File: config.mk
export PLATFORM = ihp-sg13g2
export DESIGN_NAME = panel_input_ctrl_flat
export DESIGN_NICKNAME = d
export VERILOG_FILES = /design/src/rtl/panel_pkg.sv /design/src/rtl/panel_if.sv /design/src/rtl/panel_evt_fifo.sv /design/src/rtl/panel_input_ctrl.sv /design/src/flat_wrapper.sv
export SDC_FILE = /design/constraint.sdc
export NUM_CORES = 1
export LEC_CHECK = 0
export BUFFER_PORTS_ARGS = -buffer_cell sg13g2_buf_2
export CORE_ASPECT_RATIO = 1.2
export CORE_UTILIZATION = 35
export DETAILED_ROUTE_END_ITERATION = 8
export GPL_TIMING_DRIVEN = 0
export HOLD_SLACK_MARGIN = 0.05
export PLACE_DENSITY = 0.64
export SYNTH_ARGS = -nofsm -noshare
export SYNTH_HDL_FRONTEND = slang
export SYNTH_HIERARCHICAL = 1
export SYNTH_SLANG_ARGS = --single-unit
File: constraint.sdc
create_clock -name clk -period 2 [get_ports clk]
set_input_delay 0.2 -clock clk [delete_from_list [all_inputs] [get_ports clk]]
set_output_delay 0.2 -clock clk [all_outputs]
set_load 0.01 [all_outputs]
File: src/rtl/panel_pkg.sv
// Shared constants, FSM encoding and event record for the panel input controller.
package panel_pkg;
  localparam int CHAIN_W    = 24;
  localparam int NUM_CHAINS = 3;
  localparam int WIDTH      = CHAIN_W * NUM_CHAINS;
  localparam int EVT_IDX_W  = $clog2(WIDTH);
  localparam int EVT_W      = EVT_IDX_W + 1;

  typedef enum logic [1:0] {
    IDLE   = 2'd0,
    SCAN   = 2'd1,
    COMMIT = 2'd2
  } panel_state_e;

  typedef struct packed {
    logic [EVT_IDX_W-1:0] idx;
    logic                 level;
  } panel_evt_t;
endpackage

File: src/rtl/panel_if.sv
// Snapshot / event bus between the shell driver, the controller and the CPU side.
// PANEL_IRQ_EN adds irq_mask / irq.
interface panel_if;
  import panel_pkg::*;

  logic [WIDTH-1:0]     snap_data;
  logic                 snap_valid;
  logic [WIDTH-1:0]     stable_data;
  logic                 evt_valid;
  logic                 evt_ready;
  logic [EVT_IDX_W-1:0] evt_index;
  logic                 evt_level;
  logic                 evt_overflow;
  logic                 ovf_clear;
`ifdef PANEL_IRQ_EN
  logic                 irq_mask;
  logic                 irq;

  modport master (
    output snap_data, snap_valid, evt_ready, ovf_clear, irq_mask,
    input  stable_data, evt_valid, evt_index, evt_level, evt_overflow, irq
  );
  modport slave (
    input  snap_data, snap_valid, evt_ready, ovf_clear, irq_mask,
    output stable_data, evt_valid, evt_index, evt_level, evt_overflow, irq
  );
`else
  modport master (
    output snap_data, snap_valid, evt_ready, ovf_clear,
    input  stable_data, evt_valid, evt_index, evt_level, evt_overflow
  );
  modport slave (
    input  snap_data, snap_valid, evt_ready, ovf_clear,
    output stable_data, evt_valid, evt_index, evt_level, evt_overflow
  );
`endif
endinterface

File: src/rtl/panel_evt_fifo.sv
// First-word fall-through event FIFO; a push into a full FIFO is taken only
// when the head is popped in the same cycle.
module panel_evt_fifo
  import panel_pkg::*;
#(
  parameter int DEPTH = 8
) (
  input  logic       clk,
  input  logic       reset,
  input  logic       push,
  input  panel_evt_t din,
  output logic       full,
  input  logic       pop,
  output panel_evt_t dout,
  output logic       empty
);
  localparam int AW = $clog2(DEPTH);

  panel_evt_t    r_mem [DEPTH];
  logic [AW:0]   r_wr_ptr;
  logic [AW:0]   r_rd_ptr;
  logic          w_wr;
  logic          w_rd;

  // Extra pointer MSB distinguishes full from empty when the slots match.
  assign empty = (r_wr_ptr == r_rd_ptr);
  assign full  = (r_wr_ptr[AW] != r_rd_ptr[AW]) &&
                 (r_wr_ptr[AW-1:0] == r_rd_ptr[AW-1:0]);
  assign w_rd  = pop & ~empty;
  assign w_wr  = push & (~full | w_rd);
  assign dout  = r_mem[r_rd_ptr[AW-1:0]];

  always_ff @(posedge clk) begin
    if (reset) begin
      r_wr_ptr <= '0;
      r_rd_ptr <= '0;
    end else begin
      if (w_wr) r_wr_ptr <= r_wr_ptr + 1'b1;
      if (w_rd) r_rd_ptr <= r_rd_ptr + 1'b1;
    end
  end

  always_ff @(posedge clk) begin
    if (w_wr) r_mem[r_wr_ptr[AW-1:0]] <= din;
  end
endmodule

File: src/rtl/panel_input_ctrl.sv
// Frame debouncer + bit-serial change scanner feeding the event FIFO.
// PANEL_IRQ_EN adds a registered, maskable interrupt.
module panel_input_ctrl
  import panel_pkg::*;
#(
  parameter int DEBOUNCE_FRAMES = 4,
  parameter int FIFO_DEPTH      = 8
) (
  input  logic   clk,
  input  logic   reset,
  panel_if.slave bus
);
  localparam int                   CNT_W    = $clog2(DEBOUNCE_FRAMES + 1);
  localparam logic [CNT_W-1:0]     CNT_MAX  = CNT_W'(DEBOUNCE_FRAMES);
  localparam logic [EVT_IDX_W-1:0] IDX_LAST = EVT_IDX_W'(WIDTH - 1);

  panel_state_e         r_state;
  panel_state_e         w_state_nxt;
  logic [WIDTH-1:0]     r_cand;
  logic [CNT_W-1:0]     r_cnt;
  logic [WIDTH-1:0]     r_stable;
  logic [WIDTH-1:0]     r_target;
  logic [WIDTH-1:0]     r_diff;
  logic [EVT_IDX_W-1:0] r_idx;
  logic                 r_ovf;
  logic                 w_start;
  logic                 w_push;
  logic                 w_commit;
  logic                 w_pop;
  logic                 w_full;
  logic                 w_empty;
  logic                 w_drop;
  panel_evt_t           w_din;
  panel_evt_t           w_head;

  always_ff @(posedge clk) begin
    if (reset) begin
      r_cand <= '0;
      r_cnt  <= '0;
    end else if (bus.snap_valid) begin
      if (bus.snap_data == r_cand) begin
        if (r_cnt != CNT_MAX) r_cnt <= r_cnt + 1'b1;
      end else begin
        r_cand <= bus.snap_data;
        r_cnt  <= CNT_W'(1);
      end
    end
  end

  always_ff @(posedge clk) begin
    if (reset) r_state <= IDLE;
    else       r_state <= w_state_nxt;
  end

  always_comb begin
    w_state_nxt = r_state;
    w_start     = 1'b0;
    w_push      = 1'b0;
    w_commit    = 1'b0;
    case (r_state)
      IDLE: begin
        if (r_cnt == CNT_MAX && r_cand != r_stable) begin
          w_start     = 1'b1;
          w_state_nxt = SCAN;
        end
      end
      SCAN: begin
        w_push = r_diff[r_idx];
        if (r_idx == IDX_LAST) w_state_nxt = COMMIT;
      end
      COMMIT: begin
        w_commit    = 1'b1;
        w_state_nxt = IDLE;
      end
      default: w_state_nxt = IDLE;
    endcase
  end

  always_ff @(posedge clk) begin
    if (reset) begin
      r_stable <= '0;
      r_target <= '0;
      r_diff   <= '0;
      r_idx    <= '0;
    end else begin
      if (w_start) begin
        r_target <= r_cand;
        r_diff   <= r_cand ^ r_stable;
        r_idx    <= '0;
      end else if (r_state == SCAN && r_idx != IDX_LAST) begin
        r_idx <= r_idx + 1'b1;
      end
      if (w_commit) r_stable <= r_target;
    end
  end

  assign w_din.idx   = r_idx;
  assign w_din.level = r_target[r_idx];
  assign w_pop       = ~w_empty & bus.evt_ready;
  // The scan never waits: a push that finds no room is simply lost.
  assign w_drop      = w_push & w_full & ~w_pop;

  always_ff @(posedge clk) begin
    if (reset)              r_ovf <= 1'b0;
    else if (w_drop)        r_ovf <= 1'b1;
    else if (bus.ovf_clear) r_ovf <= 1'b0;
  end

  panel_evt_fifo #(.DEPTH(FIFO_DEPTH)) u_fifo (
    .clk   (clk),
    .reset (reset),
    .push  (w_push),
    .din   (w_din),
    .full  (w_full),
    .pop   (w_pop),
    .dout  (w_head),
    .empty (w_empty)
  );

  assign bus.stable_data  = r_stable;
  assign bus.evt_valid    = ~w_empty;
  assign bus.evt_index    = w_head.idx;
  assign bus.evt_level    = w_head.level;
  assign bus.evt_overflow = r_ovf;

`ifdef PANEL_IRQ_EN
  logic r_irq;
  always_ff @(posedge clk) begin
    if (reset) r_irq <= 1'b0;
    else       r_irq <= ~bus.irq_mask & (~w_empty | r_ovf);
  end
  assign bus.irq = r_irq;
`endif
endmodule

File: src/flat_wrapper.sv
// flat-port wrapper written by rule: the top's interface ports become plain ports
module panel_input_ctrl_flat import panel_pkg::*;
#(
  parameter int DEBOUNCE_FRAMES = 4,
  parameter int FIFO_DEPTH      = 8
)
  (clk, reset, bus_snap_data, bus_snap_valid, bus_evt_ready, bus_ovf_clear, bus_stable_data, bus_evt_valid, bus_evt_index, bus_evt_level, bus_evt_overflow);
  panel_if bus_i ();
  input  logic clk;
  input  logic reset;
  input wire logic [$bits(bus_i.snap_data)-1:0] bus_snap_data;
  input wire logic [$bits(bus_i.snap_valid)-1:0] bus_snap_valid;
  input wire logic [$bits(bus_i.evt_ready)-1:0] bus_evt_ready;
  input wire logic [$bits(bus_i.ovf_clear)-1:0] bus_ovf_clear;
  output wire logic [$bits(bus_i.stable_data)-1:0] bus_stable_data;
  output wire logic [$bits(bus_i.evt_valid)-1:0] bus_evt_valid;
  output wire logic [$bits(bus_i.evt_index)-1:0] bus_evt_index;
  output wire logic [$bits(bus_i.evt_level)-1:0] bus_evt_level;
  output wire logic [$bits(bus_i.evt_overflow)-1:0] bus_evt_overflow;
  assign bus_i.snap_data = bus_snap_data;
  assign bus_i.snap_valid = bus_snap_valid;
  assign bus_i.evt_ready = bus_evt_ready;
  assign bus_i.ovf_clear = bus_ovf_clear;
  assign bus_stable_data = bus_i.stable_data;
  assign bus_evt_valid = bus_i.evt_valid;
  assign bus_evt_index = bus_i.evt_index;
  assign bus_evt_level = bus_i.evt_level;
  assign bus_evt_overflow = bus_i.evt_overflow;
  panel_input_ctrl #(.DEBOUNCE_FRAMES(DEBOUNCE_FRAMES), .FIFO_DEPTH(FIFO_DEPTH)) u_core (.clk(clk), .reset(reset), .bus(bus_i));
endmodule
== After elaboration in Yosys (flattened, before gate mapping) ==
Memories as Yosys holds them, arrays and structs flattened. A register that Yosys moved wholly into a read port is not among the register bits.
Index checks and enable logic that the tools add are counted.

* Input bits: 77
* Bits in registers: 309
* Logic and storage cells: 69
* RAM bits: 64
* Memories: 1
* Output and inout port bits: 82

{| class="wikitable"
|+ Memory list
! memory !! words !! width !! rd ports !! clocked after Yosys merged registers in !! wr ports !! RTL line !! source
|-
| u_core.u_fifo.r_mem || 8 || 8 || 1 || 1 || 1 || panel_evt_fifo.sv:19 || <nowiki>panel_evt_t r_mem [DEPTH];</nowiki>
|}

* Multiplexer cells: 19
* Magnitude comparators: 1
* Add/sub/neg operators: 4
* Bitwise logic cells: 11
* Reductions and logical operators: 9
* Equality and inequality tests: 14

{| class="wikitable"
|+ Operators by type and width
! kind !! count
|-
| $eq A72 B72 Y1 || 1
|-
| $ne A72 B72 Y1 || 1
|-
| $xor A72 B72 Y72 || 1
|-
| $bmux W1 S7 || 2
|-
| $mux W3 || 4
|-
| $mux W1 || 10
|-
| $add A4 B1 Y4 const B || 2
|-
| $lt A7 B8 Y1 const B || 1
|-
| $add A7 B1 Y7 const B || 1
|-
| $eq A7 B7 Y1 const B || 1
|-
| $ne A7 B7 Y1 const B || 1
|-
| $reduce_and A2 Y1 || 3
|-
| $and A1 B1 Y1 || 5
|-
| $eq A4 B4 Y1 || 1
|-
| $mux W2 || 2
|-
| $ne A2 B1 Y1 const B || 2
|-
| $not A1 Y1 || 4
|-
| $pmux W2 S2 || 1
|-
| $add A3 B1 Y3 const B || 1
|-
| $eq A3 B3 Y1 || 1
|-
| $eq A3 B3 Y1 const B || 1
|-
| $logic_and A1 B1 Y1 || 3
|-
| $ne A3 B3 Y1 const B || 1
|-
| $eq A2 B1 Y1 const B || 1
|-
| 7 further kinds || 7
|}

== Depth between registers and ports, before layout ==
Gate-level depths: netlist of run 1.

* Depth in word-level cells: 8
* Gate-level depth with buffers: 14
* Mapped depth without buffers: 11

== Modules after synthesis ==
Netlist of run 1, hierarchy kept.

{| class="wikitable"
|+ By module, submodules not included
! module !! area an instance (sq um) !! times used !! cells an instance !! sequential area each (sq um)
|-
| panel_input_ctrl || 28500.4 || 1 || 1591 || 14745.6
|-
| panel_evt_fifo || 6457.4 || 1 || 241 || 3674.2
|}

== Least setup slack after synthesis of run 1 ==
No wires, ideal clock.

* Kind: register to register
* Start: reg u_core.r_idx[0]
* End: mem u_core/u_fifo/r_mem[7][0] (netlist bit)
* Required time: 1.877 ns
* Path buffers: 4
* Setup time: 0.123 ns
* Cell stages (with the launch flop): 14
* Clock period less this slack: 2.003 ns
* Data arrival time: 1.880 ns
* Path slack: -0.003 ns
* Cells stage by stage: dfrbpq_1 -> buf_4 -> buf_2 -> buf_2 -> nor2b_1 -> a221oi_1 -> a22oi_1 -> nand4_1 -> and2_1 -> and2_1 -> nand2_1 -> nor3_1 -> buf_2 -> mux2_1

* Word-level cells in the longest chain between the ends: 6
* Elaborated cells on any way between the ends: 8
* Classes of those cells: mux (7); bitwise (1)

{| class="wikitable"
|+ RTL lines
! what !! RTL line !! source
|-
| from (decl) || panel_input_ctrl.sv:24 || <nowiki>logic [EVT_IDX_W-1:0] r_idx;</nowiki>
|-
| from (signal assigned) || panel_input_ctrl.sv:91 || <nowiki>r_idx <= r_idx + 1'b1;</nowiki>
|-
| $bmux W1 S7 || panel_input_ctrl.sv:68 || <nowiki>w_push = r_diff[r_idx];</nowiki>
|-
| $mux W1 (implied by the code) || panel_input_ctrl.sv:68 ||
|-
| $mux W1 || panel_input_ctrl.sv:60 || <nowiki>case (r_state)</nowiki>
|-
| via u_core.w_push || panel_input_ctrl.sv:27 || <nowiki>logic w_push;</nowiki>
|-
| $and A1 B1 Y1 || panel_evt_fifo.sv:30 || <nowiki>assign w_wr = push & (~full | w_rd);</nowiki>
|-
| $mux W1 || panel_evt_fifo.sv:44 || <nowiki>if (w_wr) r_mem[r_wr_ptr[AW-1:0]] <= din;</nowiki>
|-
| $mux W1 (implied by the code) || panel_evt_fifo.sv:44 ||
|-
| to (decl) || panel_evt_fifo.sv:19 ||
|}

The timed path passes the listed nets, and every way through them passes these cells. The select of a mux whose other input is x is not followed.

== Worst setup path after layout of run 1 ==
* Start: reg u_core.r_idx[1]
* End: mem u_core/u_fifo/r_mem[7][5] (netlist bit)

The elaborated chain is that of the path after synthesis.

==> results.cfg, run 1 <==
[place]
hpwlAfterDp_um = 75200
place_area_um2 = 39900
dp_cells = 2479
port_buffers = 157
gp_congestion = 0.531

[floorplanning]
die-area_um2 = 123000
taps = 0
die_h_um = 381
core_um2 = 99100
start_util_pct = 35.3
chipWidth_um = 324
rows = 91
ios = 159

[clock_network]
root_buffer = buf_16
cts.sinks = 376
clk_pin_slew_ns = 0.02
clock_latency_ns = 0.29
cts_inserted_buffers = 56
tritoncts = built
clk_path_buf_depth = 3
htree_levels = 3

[worst_hold_path]
worstHoldPathType = in -> reg

[route]
post_drt_wl_per_cell_um = 36.0
dr.pass1.iters = 5
via_per_inst = 6.05
routed_wl_um = 92200
drtIter0Drc = 1066
ant_nets = 0
drc_errors = 0
vias = 15503

[timing]
rsz0062_at_grt = true
tightest_slew_ns = 0.436
tns_ns = -8.94
timing.final.ws_setup_ns = -0.182
slew_viol_final = 0
final.setup_skew_ns = 0.00965
slew_headroom_pct = 82.6
min_period_ns = 2.18
drv_fanout = 0
post-route-period-util_pct = 109
hold_violations = 0
setup_viol = 123
fmaxAchievable_mhz = 458

[worst_setup_path]
worstPathCellList = buf_8 > buf_8 > buf_2 > buf_4 > nor4_1 > o21ai_1 > a221oi_1 > a22oi_1 > nand4_1 > buf_2 > and2_2 > and2_2 > nand2_2 > nor3_2 > buf_2 > buf_8 > mux2_1
path_class = reg -> reg
arrival_ns = 2.34
start_kind = flop
reg2reg_slack_ns = -0.18
slowest_stage = nor4_1
crit_path_end_kind = flop
critPathMaxFanout = 8
critPathMaxStageDelay_ns = 0.23
worstPathRequired_ns = 2.16

[logic_synthesis]
ys_warn_count = 5
synth_cell_type_count = 35
ys_top_cells_by_area = dfrbpq_1 (53%), mux2_1 (8.7%), nand2_1 (6.3%)
synth.avg_cell_area_um2 = 19.1
synth_area_um2 = 35000
ys_seq_area_share_pct = 52.7
yosysTopAreaCellShare_pct = 52.7
synthCells = 1832
synth.ff_latch_count = 376
synth_ff_type = dfrbpq_1
yosys-top-cells-count = dfrbpq_1 (376), nand2_1 (303), nor2_1 (181)
synth_most_common_cell = dfrbpq_1
yosys.area.top_type = dfrbpq_1

[global_routing]
first_global_vias = 15975
antenna_found_initial = 0
grt_pass1_wl_um = 131000
gr-total-overflow = 0
grtUsageTotal_pct = 9.70
grt_max_degree = 9

[final_layout]
fin_util_pct = 44.8
diodes = 0
drive_gt1_share_pct = 15.9
stdcell_count = 2564
final_area_um2 = 44400
syn_to_final_growth_pct = 27.1
nets = 2642

[outcome]
status = finished with violations
violations = negative setup slack

[job]
cap_violations = 0

[power_and_ir_drop]
power_density_nw_per_um2 = 395
ir_drop_v = 0.0113
p_leak_nw = 3700
-- area by class of cell --
type | count | area [µm²]
fillers | 5757 | 54600
flip-flops and latches | 376 | 18500
multi-input cells | 1313 | 15200
repair buffers | 301 | 3560
tie cells | 376 | 2730
clock buffers | 57 | 2590
plain buffers | 126 | 1810
inverters | 15 | 85.3
-- per-stage QoR --
step           power [mW]  hold WS (ns)  setup WS [ns]
2_1_floorplan        10.8         0.273         0.0393
3_3_place_gp         11.1         0.287         -0.740
3_5_place_dp         11.2         0.298          -1.82
4_1_cts              17.6         0.102         -0.233
5_1_grt              17.9         0.104         -0.308
6_report             17.6         0.136         -0.182
-- power by group --
part	switching [mW]	internal, mW
logic	0.452	0.326
registers	0.0797	10.3
clock network	2.25	4.14
total	2.79	14.8
-- registers in the layout, indices dropped and copies added, names as in the netlist, named ones only --
name and count:
u_core/bus.stable_data 72, u_core/r_cnt 3, u_core/r_cand 72, u_core/r_target 72, u_core/bus.evt_overflow 1, u_core/r_diff 72, u_core/r_idx 7, u_core/u_fifo/r_rd_ptr 4
u_core/r_state 2, u_core/u_fifo/r_mem 64, u_core/u_fifo/r_wr_ptr 4
-- placed cells by master (no fill, tap or decap), types with 3 or more instances in the layout --
cell type	netlist	final
nand3_1	14	14
nor3_2	1	12
nor4_2	4	15
inv_1	15	13
buf_8	10	37
buf_16	7	87
nor2_1	181	180
nand2_1	303	299
dfrbpq_2	0	24
a21oi_1	156	154
a21o_1	6	6
dfrbpq_1	376	352
nand2_2	1	5
o21ai_1	19	19
xor2_1	86	86
nor4_1	28	17
a22oi_1	6	6
buf_4	14	25
nand4_1	33	33
buf_2	31	193
nor2b_1	12	11
nor3_1	80	69
tiehi	2	376
and2_1	77	75
xnor2_1	71	71
mux4_1	44	44
and4_1	3	3
nand2b_1	11	11
mux2_1	168	168
buf_1	64	142
-- logic make-up after synthesis --
logic type	share of synthesized area (%)
and+or+nand+nor	17.7
other	0.0415
buffers and inverters	4.53
DFF	52.7
muxes	13.5
AOI/OAI and AO/OA	5.03
xor gates and xnor gates	6.52
-- path summary, 6_finish.rpt --
check / from / end / cells past startpoint
hold / removal: bus_ovf_clear / u_core/bus.evt_overflow / 3
setup reg to reg: u_core/r_idx[1] / u_core/u_fifo/r_mem[7][5] / 17
setup / recovery: u_core/r_idx[1] / u_core/u_fifo/r_mem[7][5] / 17
hold reg to reg: u_core/r_target[65] / u_core/bus.stable_data[65] / 2
-- timing repair --
| action | in CTS | in global routing |
|---|---|---|
| pin swaps | 38 | 17 |
| setup buffers | 32 | 2 |
| endpoints found under the setup margin | 288 | 250 |
| resized for setup | 166 | 69 |
| hold buffers | 0 | 0 |
| cloned | 0 | 0 |
-- per-layer routing --
layer | part of all wire [%] | up-vias | GRT usage, % | routed length (µm)
Metal1 | - | 7682 | - | -
Metal3 | 42 | 531 | 14.8 | 39000
Metal5 | 0.053 | - | 0 | 49
Metal4 | 6.8 | 4 | 1.18 | 6290
Metal2 | 51 | 7286 | 23.7 | 46800
-- worst max-delay path, delay by kind of cell (launching register included) --
kind / cells / cell delay (ns)
mux: 1 / 0.16
flops: 1 / 0.19
simple gates: 6 / 0.68
compound gates: 3 / 0.34
buf+inv: 7 / 0.69
Note: power is estimated with default switching activity, not from simulation.
==> run 2, diff against run 1 <==
--- a/config.mk
+++ b/config.mk
@@ -11,7 +11,7 @@
 export DETAILED_ROUTE_END_ITERATION = 8
 export GPL_TIMING_DRIVEN = 0
 export HOLD_SLACK_MARGIN = 0.05
-export PLACE_DENSITY = 0.64
+export PLACE_DENSITY = 0.62
 export SYNTH_ARGS = -nofsm -noshare
 export SYNTH_HDL_FRONTEND = slang
 export SYNTH_HIERARCHICAL = 1
==> constraint.sdc (replaced) <==
create_clock -name clk -period 2.5 [get_ports clk]
set_input_delay 0.25 -clock clk [delete_from_list [all_inputs] [get_ports clk]]
set_output_delay 0.25 -clock clk [all_outputs]
set_load 0.01 [all_outputs]
==> run 2 against run 1 <==
The run now ends clean. Total power fell by 20%. Global-route usage fell by 0.055 points. Via count rose by 0.39%. Design area fell by 1.8%. Wire length barely moved. First-iteration DRC count fell by 3.2%. Critical path type unchanged. Highest routed layer unchanged.
==> results.cfg, run 2 (synthesis gave the netlist of run 1 again) <==
[job]
cap_violations = 0

[worst_setup_path]
r2r-end = u_core/bus.evt_overflow
worstPathRequired_ns = 2.66
critPathMaxFanout = 8
r2r_cells = 21
path_class = reg -> reg
reg2reg_from = u_core/r_idx[2]
start_kind = flop
reg2reg_slack_ns = 0.12
arrival_ns = 2.54
crit_path_end_kind = flop

[route]
drtIter0Drc = 1032
post_drt_wl_per_cell_um = 35.8
routed_wl_um = 92100
ant_nets = 0
via_per_inst = 6.05
vias = 15564
drc_errors = 0
dr.pass1.iters = 4

[timing]
slew_headroom_pct = 82.4
tightest_slew_ns = 0.440
timing.final.ws_setup_ns = 0.121
setup_viol = 0
rsz0062_at_grt = true
slew_viol_final = 0
post-route-period-util_pct = 95.2
min_period_ns = 2.38
tns_ns = 0
drv_fanout = 0
hold_violations = 0
fmaxAchievable_mhz = 420
final.setup_skew_ns = 0.00793

[place]
hpwlAfterDp_um = 75600
place_ws_ns = -1.28
port_buffers = 157
gp_congestion = 0.544

[clock_network]
cts_inserted_buffers = 57
clock_latency_ns = 0.28
clk_path_buf_depth = 3
root_buffer = buf_16
hold_buffers = 0
htree_levels = 3
cts.sinks = 376
clk_pin_slew_ns = 0.02
tritoncts = built

[floorplanning]
die_h_um = 381
die-area_um2 = 123000
chipWidth_um = 324
ios = 159
core_um2 = 99100
start_util_pct = 35.3
rows = 91
taps = 0

[global_routing]
grt_max_degree = 9
gr-total-overflow = 0
antenna_found_initial = 0
grtUsageTotal_pct = 9.65
grt_pass1_wl_um = 130000
first_global_vias = 15779

[final_layout]
layout_commonest_cell = tiehi
drive_gt1_share_pct = 13.5
fillers = 5864
syn_to_final_growth_pct = 24.8
diodes = 0
layout_common_cells = tiehi (376), dfrbpq_1 (374), nand2_1 (302), buf_2 (196), nor2_1 (180)
nets = 2649

[power_and_ir_drop]
design_power_total_mw = 14.1
ir_drop_v = 0.00667
p_leak_nw = 3720
power_density_nw_per_um2 = 324

[worst_hold_path]
hp-start = bus_ovf_clear
min_to = u_core/bus.evt_overflow
worstHoldPathType = in -> reg
min_delay_path_depth = 3

[outcome]
status = complete, no violations
-- run 2: repair_timing --
| item | in CTS | in global routing |
|---|---|---|
| pin swaps | 7 | 23 |
| setup endpoints to repair | 263 | 193 |
| setup buffers | 18 | 15 |
| gates resized for setup | 64 | 32 |
-- run 2: report_power, final --
| part | internal [mW] | switching [mW] |
|---|---|---|
| Clock | 3.38 | 1.84 |
| Combinational | 0.251 | 0.363 |
| Sequential | 8.23 | 0.0617 |
-- run 2: final cells by class --
class / instances / area (µm²) / area share (%)
tie cells: 376 / 2730 / 6.26
plain buffers: 126 / 1640 / 3.76
clock buffers: 58 / 2630 / 6.03
inverters: 15 / 83.5 / 0.191
multi-input cells: 1313 / 15000 / 34.5
repair buffers: 307 / 3070 / 7.03
clock inverters: 2 / 10.9 / 0.0250
flip-flops and latches: 376 / 18400 / 42.2
-- run 2: worst max path at each step --
stage / startpoint / endpoint / slack [ns] / cells after the start
final: u_core/r_idx[2] / u_core/bus.evt_overflow / 0.12 / 21
after global routing: u_core/r_idx[0] / u_core/bus.evt_overflow / -0.04 / 22
after CTS: u_core/r_cand[22] / u_core/r_cand[27] / 0.003 / 11
after detailed placement: u_core/r_idx[0] / u_core/u_fifo/r_mem[3][6] / -1.28 / 16
after global placement: u_core/r_idx[2] / u_core/u_fifo/r_mem[7][4] / -0.25 / 13
after floorplan: u_core/r_idx[0] / u_core/u_fifo/r_mem[7][0] / 0.50 / 13
-- run 2: per-layer routing --
layer | part of all wire, % | up-vias | wire (µm) | GRT usage (%)
Metal5 | 0.024 | - | 22 | 0
Metal4 | 7.4 | 16 | 6770 | 1.35
Metal3 | 42 | 502 | 39100 | 14.7
Metal2 | 50 | 7319 | 46200 | 23.4
Metal1 | - | 7727 | - | -
-- run 2: critical path, cell delays in order (launching register included) --
cell and delay [ns]:
dfrbpq_2 0.20, buf_8 0.09, buf_4 0.11, buf_8 0.09, buf_8 0.09, nand2_1 0.30, nor2_1 0.15, nor4_2 0.08
nor3_2 0.10, nand4_1 0.16, buf_1 0.11, buf_1 0.07, buf_1 0.07, buf_1 0.06, buf_1 0.07, buf_1 0.08
buf_2 0.08, buf_1 0.06, buf_1 0.06, buf_1 0.06, buf_1 0.07, a21o_1 0.10
-- run 2: per-stage QoR --
step | cell area (µm²) | utilization, % | hold slack [ns] | cells
2_1_floorplan | 37700 | - | 0.273 | 2206
3_3_place_gp | 39100 | 39.5 | 0.285 | 2363
3_5_place_dp | 39900 | 40.3 | 0.298 | 2480
4_1_cts | 43100 | 43.5 | 0.141 | 2558
5_1_grt | 43600 | 44.0 | 0.145 | 2573
6_report | 43600 | 44.0 | 0.183 | 2573
==> run 3, diff against run 2 <==
--- a/config.mk
+++ b/config.mk
@@ -7,11 +7,11 @@
 export LEC_CHECK = 0
 export BUFFER_PORTS_ARGS = -buffer_cell sg13g2_buf_2
 export CORE_ASPECT_RATIO = 1.2
-export CORE_UTILIZATION = 35
+export CORE_UTILIZATION = 50
 export DETAILED_ROUTE_END_ITERATION = 8
 export GPL_TIMING_DRIVEN = 0
 export HOLD_SLACK_MARGIN = 0.05
-export PLACE_DENSITY = 0.62
+export PLACE_DENSITY = 0.8
 export SYNTH_ARGS = -nofsm -noshare
 export SYNTH_HDL_FRONTEND = slang
 export SYNTH_HIERARCHICAL = 1
==> run 3 against run 2 <==
Hold slack improved by 0.011 ns. Core utilization rose by 19 points. Register-to-register slack worse by 0.07 ns. Count of clock-buffer cells in the layout down 1. Clock skew is 0.0021 ns lower. Via count is 2.6% higher. Largest power group unchanged.
==> results.cfg, run 3 (synthesis gave the netlist of run 1 again) <==
[outcome]
status = complete, no violations

[timing]
rsz0062_at_grt = true
hold_violations = 0
hold_slack_ns = 0.195
timing.final.ws_setup_ns = 0.0510
drv_fanout = 0
min_period_ns = 2.45
tightest_slew_ns = 0.447
slew_viol_final = 0
final.setup_skew_ns = 0.00584
slew_headroom_pct = 82.2
post-route-period-util_pct = 98.0
setup_viol = 0
fmaxAchievable_mhz = 408

[clock_network]
root_buffer = buf_16
hold_buffers = 0
cts.sinks = 376
cts_inserted_buffers = 56
clock_latency_ns = 0.28
clk_path_buf_depth = 3
htree_levels = 3
tritoncts = built
clk_pin_slew_ns = 0.02

[worst_setup_path]
critPathMaxFanout = 8
crit_path_frequent_cell = buf_8
arrival_ns = 2.59
cp_num_buf_inv = 6
cp_top_family = buffers and inverters
reg2reg_from = u_core/r_cand[43]
worstPathRequired_ns = 2.64
start_kind = flop
crit_path_end_kind = flop
slowest_stage = nor4_2
path_class = reg -> reg
worstPathCellList = xor2_1 > nor4_2 > nand4_1 > nor3_2 > a21o_1 > buf_8 > buf_2 > buf_8 > buf_2 > buf_8 > buf_1 > nor2_1 > nor3_1
critPathMaxStageDelay_ns = 0.27
worstSetupStartpoint = u_core/r_cand[43]

[floorplanning]
chipWidth_um = 276
ios = 159
rows = 76
start_util_pct = 50.5
die-area_um2 = 89700
die_h_um = 325
taps = 0
core_um2 = 69200

[route]
drc_errors = 0
dr.pass1.iters = 6
via_per_inst = 6.23
routed_wl_um = 86100
drtIter0Drc = 1338
post_drt_wl_per_cell_um = 33.6
ant_nets = 0
vias = 15967

[place]
gp_congestion = 0.546
place_ws_ns = -1.16
port_buffers = 157
hpwlAfterDp_um = 69900

[global_routing]
antenna_found_initial = 0
first_global_vias = 15719
grt_pass1_wl_um = 125000
gr-total-overflow = 0
grt_max_degree = 9
grtUsageTotal_pct = 12.4

[worst_hold_path]
worstHoldPathType = in -> reg
hp-start = bus_ovf_clear

[power_and_ir_drop]
p_leak_nw = 1920
power_density_nw_per_um2 = 322
ir_drop_v = 0.00611

[final_layout]
syn_to_final_growth_pct = 23.8
drive_gt1_share_pct = 13.2
nets = 2640
layout_common_cells = tiehi (376), dfrbpq_1 (373), nand2_1 (302), buf_2 (200), nor2_1 (181)
diodes = 0
layout_commonest_cell = tiehi

[job]
cap_violations = 0
run 3: changes by cell type in the layout (fill, tap and decap cells not counted), sizes merged:
cell	previous run	this run
buf	491	482
inv	17	15
run 3: power breakdown:
| part | switching, mW | total, mW | internal [mW] |
|---|---|---|---|
| Combinational | 0.346 | 0.588 | 0.242 |
| Sequential | 0.0652 | 8.29 | 8.23 |
| Clock | 1.76 | 5.08 | 3.31 |
run 3: path summary, 6_finish.rpt:
path,end,slack (ns),cells past startpoint
worst max-delay path,u_core/r_diff[48],0.05,13
worst max register to register,u_core/r_diff[48],0.05,13
worst min register to register,u_core/bus.stable_data[51],0.31,2
worst min-delay path,u_core/bus.evt_overflow,0.19,3
run 3: what timing repair did:
action | in CTS | in global routing
hold endpoints to repair | 0 | 0
pin swaps | 8 | 12
endpoints found under the setup margin | 223 | 153
resized for setup | 51 | 30
setup buffers | 18 | 8
run 3: metrics by stage:
step           total power, mW  utilization [%]  setup TNS (ns)  std cells  cell area (µm²)
3_5_place_dp              8.90             57.7         -104.59       2479            39900
2_1_floorplan             8.66                -               0       2206            37700
6_report                  14.0             62.5               0       2562            43300
5_1_grt                   14.2             62.5         -0.0398       2562            43300
3_3_place_gp              8.87             56.5          -0.600       2363            39100
4_1_cts                   13.9             62.1               0       2554            43000
run 3: worst min-delay path: stages:
cell and delay, ns:
buf_2 0.07, nor3_1 0.04, a21o_1 0.07
run 3: routing by layer:
metal | global-route usage, % | wire (µm)
Metal2 | 32.0 | 43400
Metal3 | 16.9 | 33100
Metal5 | 0 | 129
Metal4 | 2.40 | 9440
run 3: cell type report:
| type | instances | area (µm²) |
|---|---|---|
| Timing Repair Buffer | 299 | 2900 |
| Inverter | 15 | 81.6 |
| Buffer | 126 | 1580 |
| Fill cell | 3286 | 25900 |
| Clock buffer | 57 | 2590 |
| Tie cell | 376 | 2730 |
| Multi-Input combinational cell | 1313 | 15000 |
| Sequential cell | 376 | 18400 |
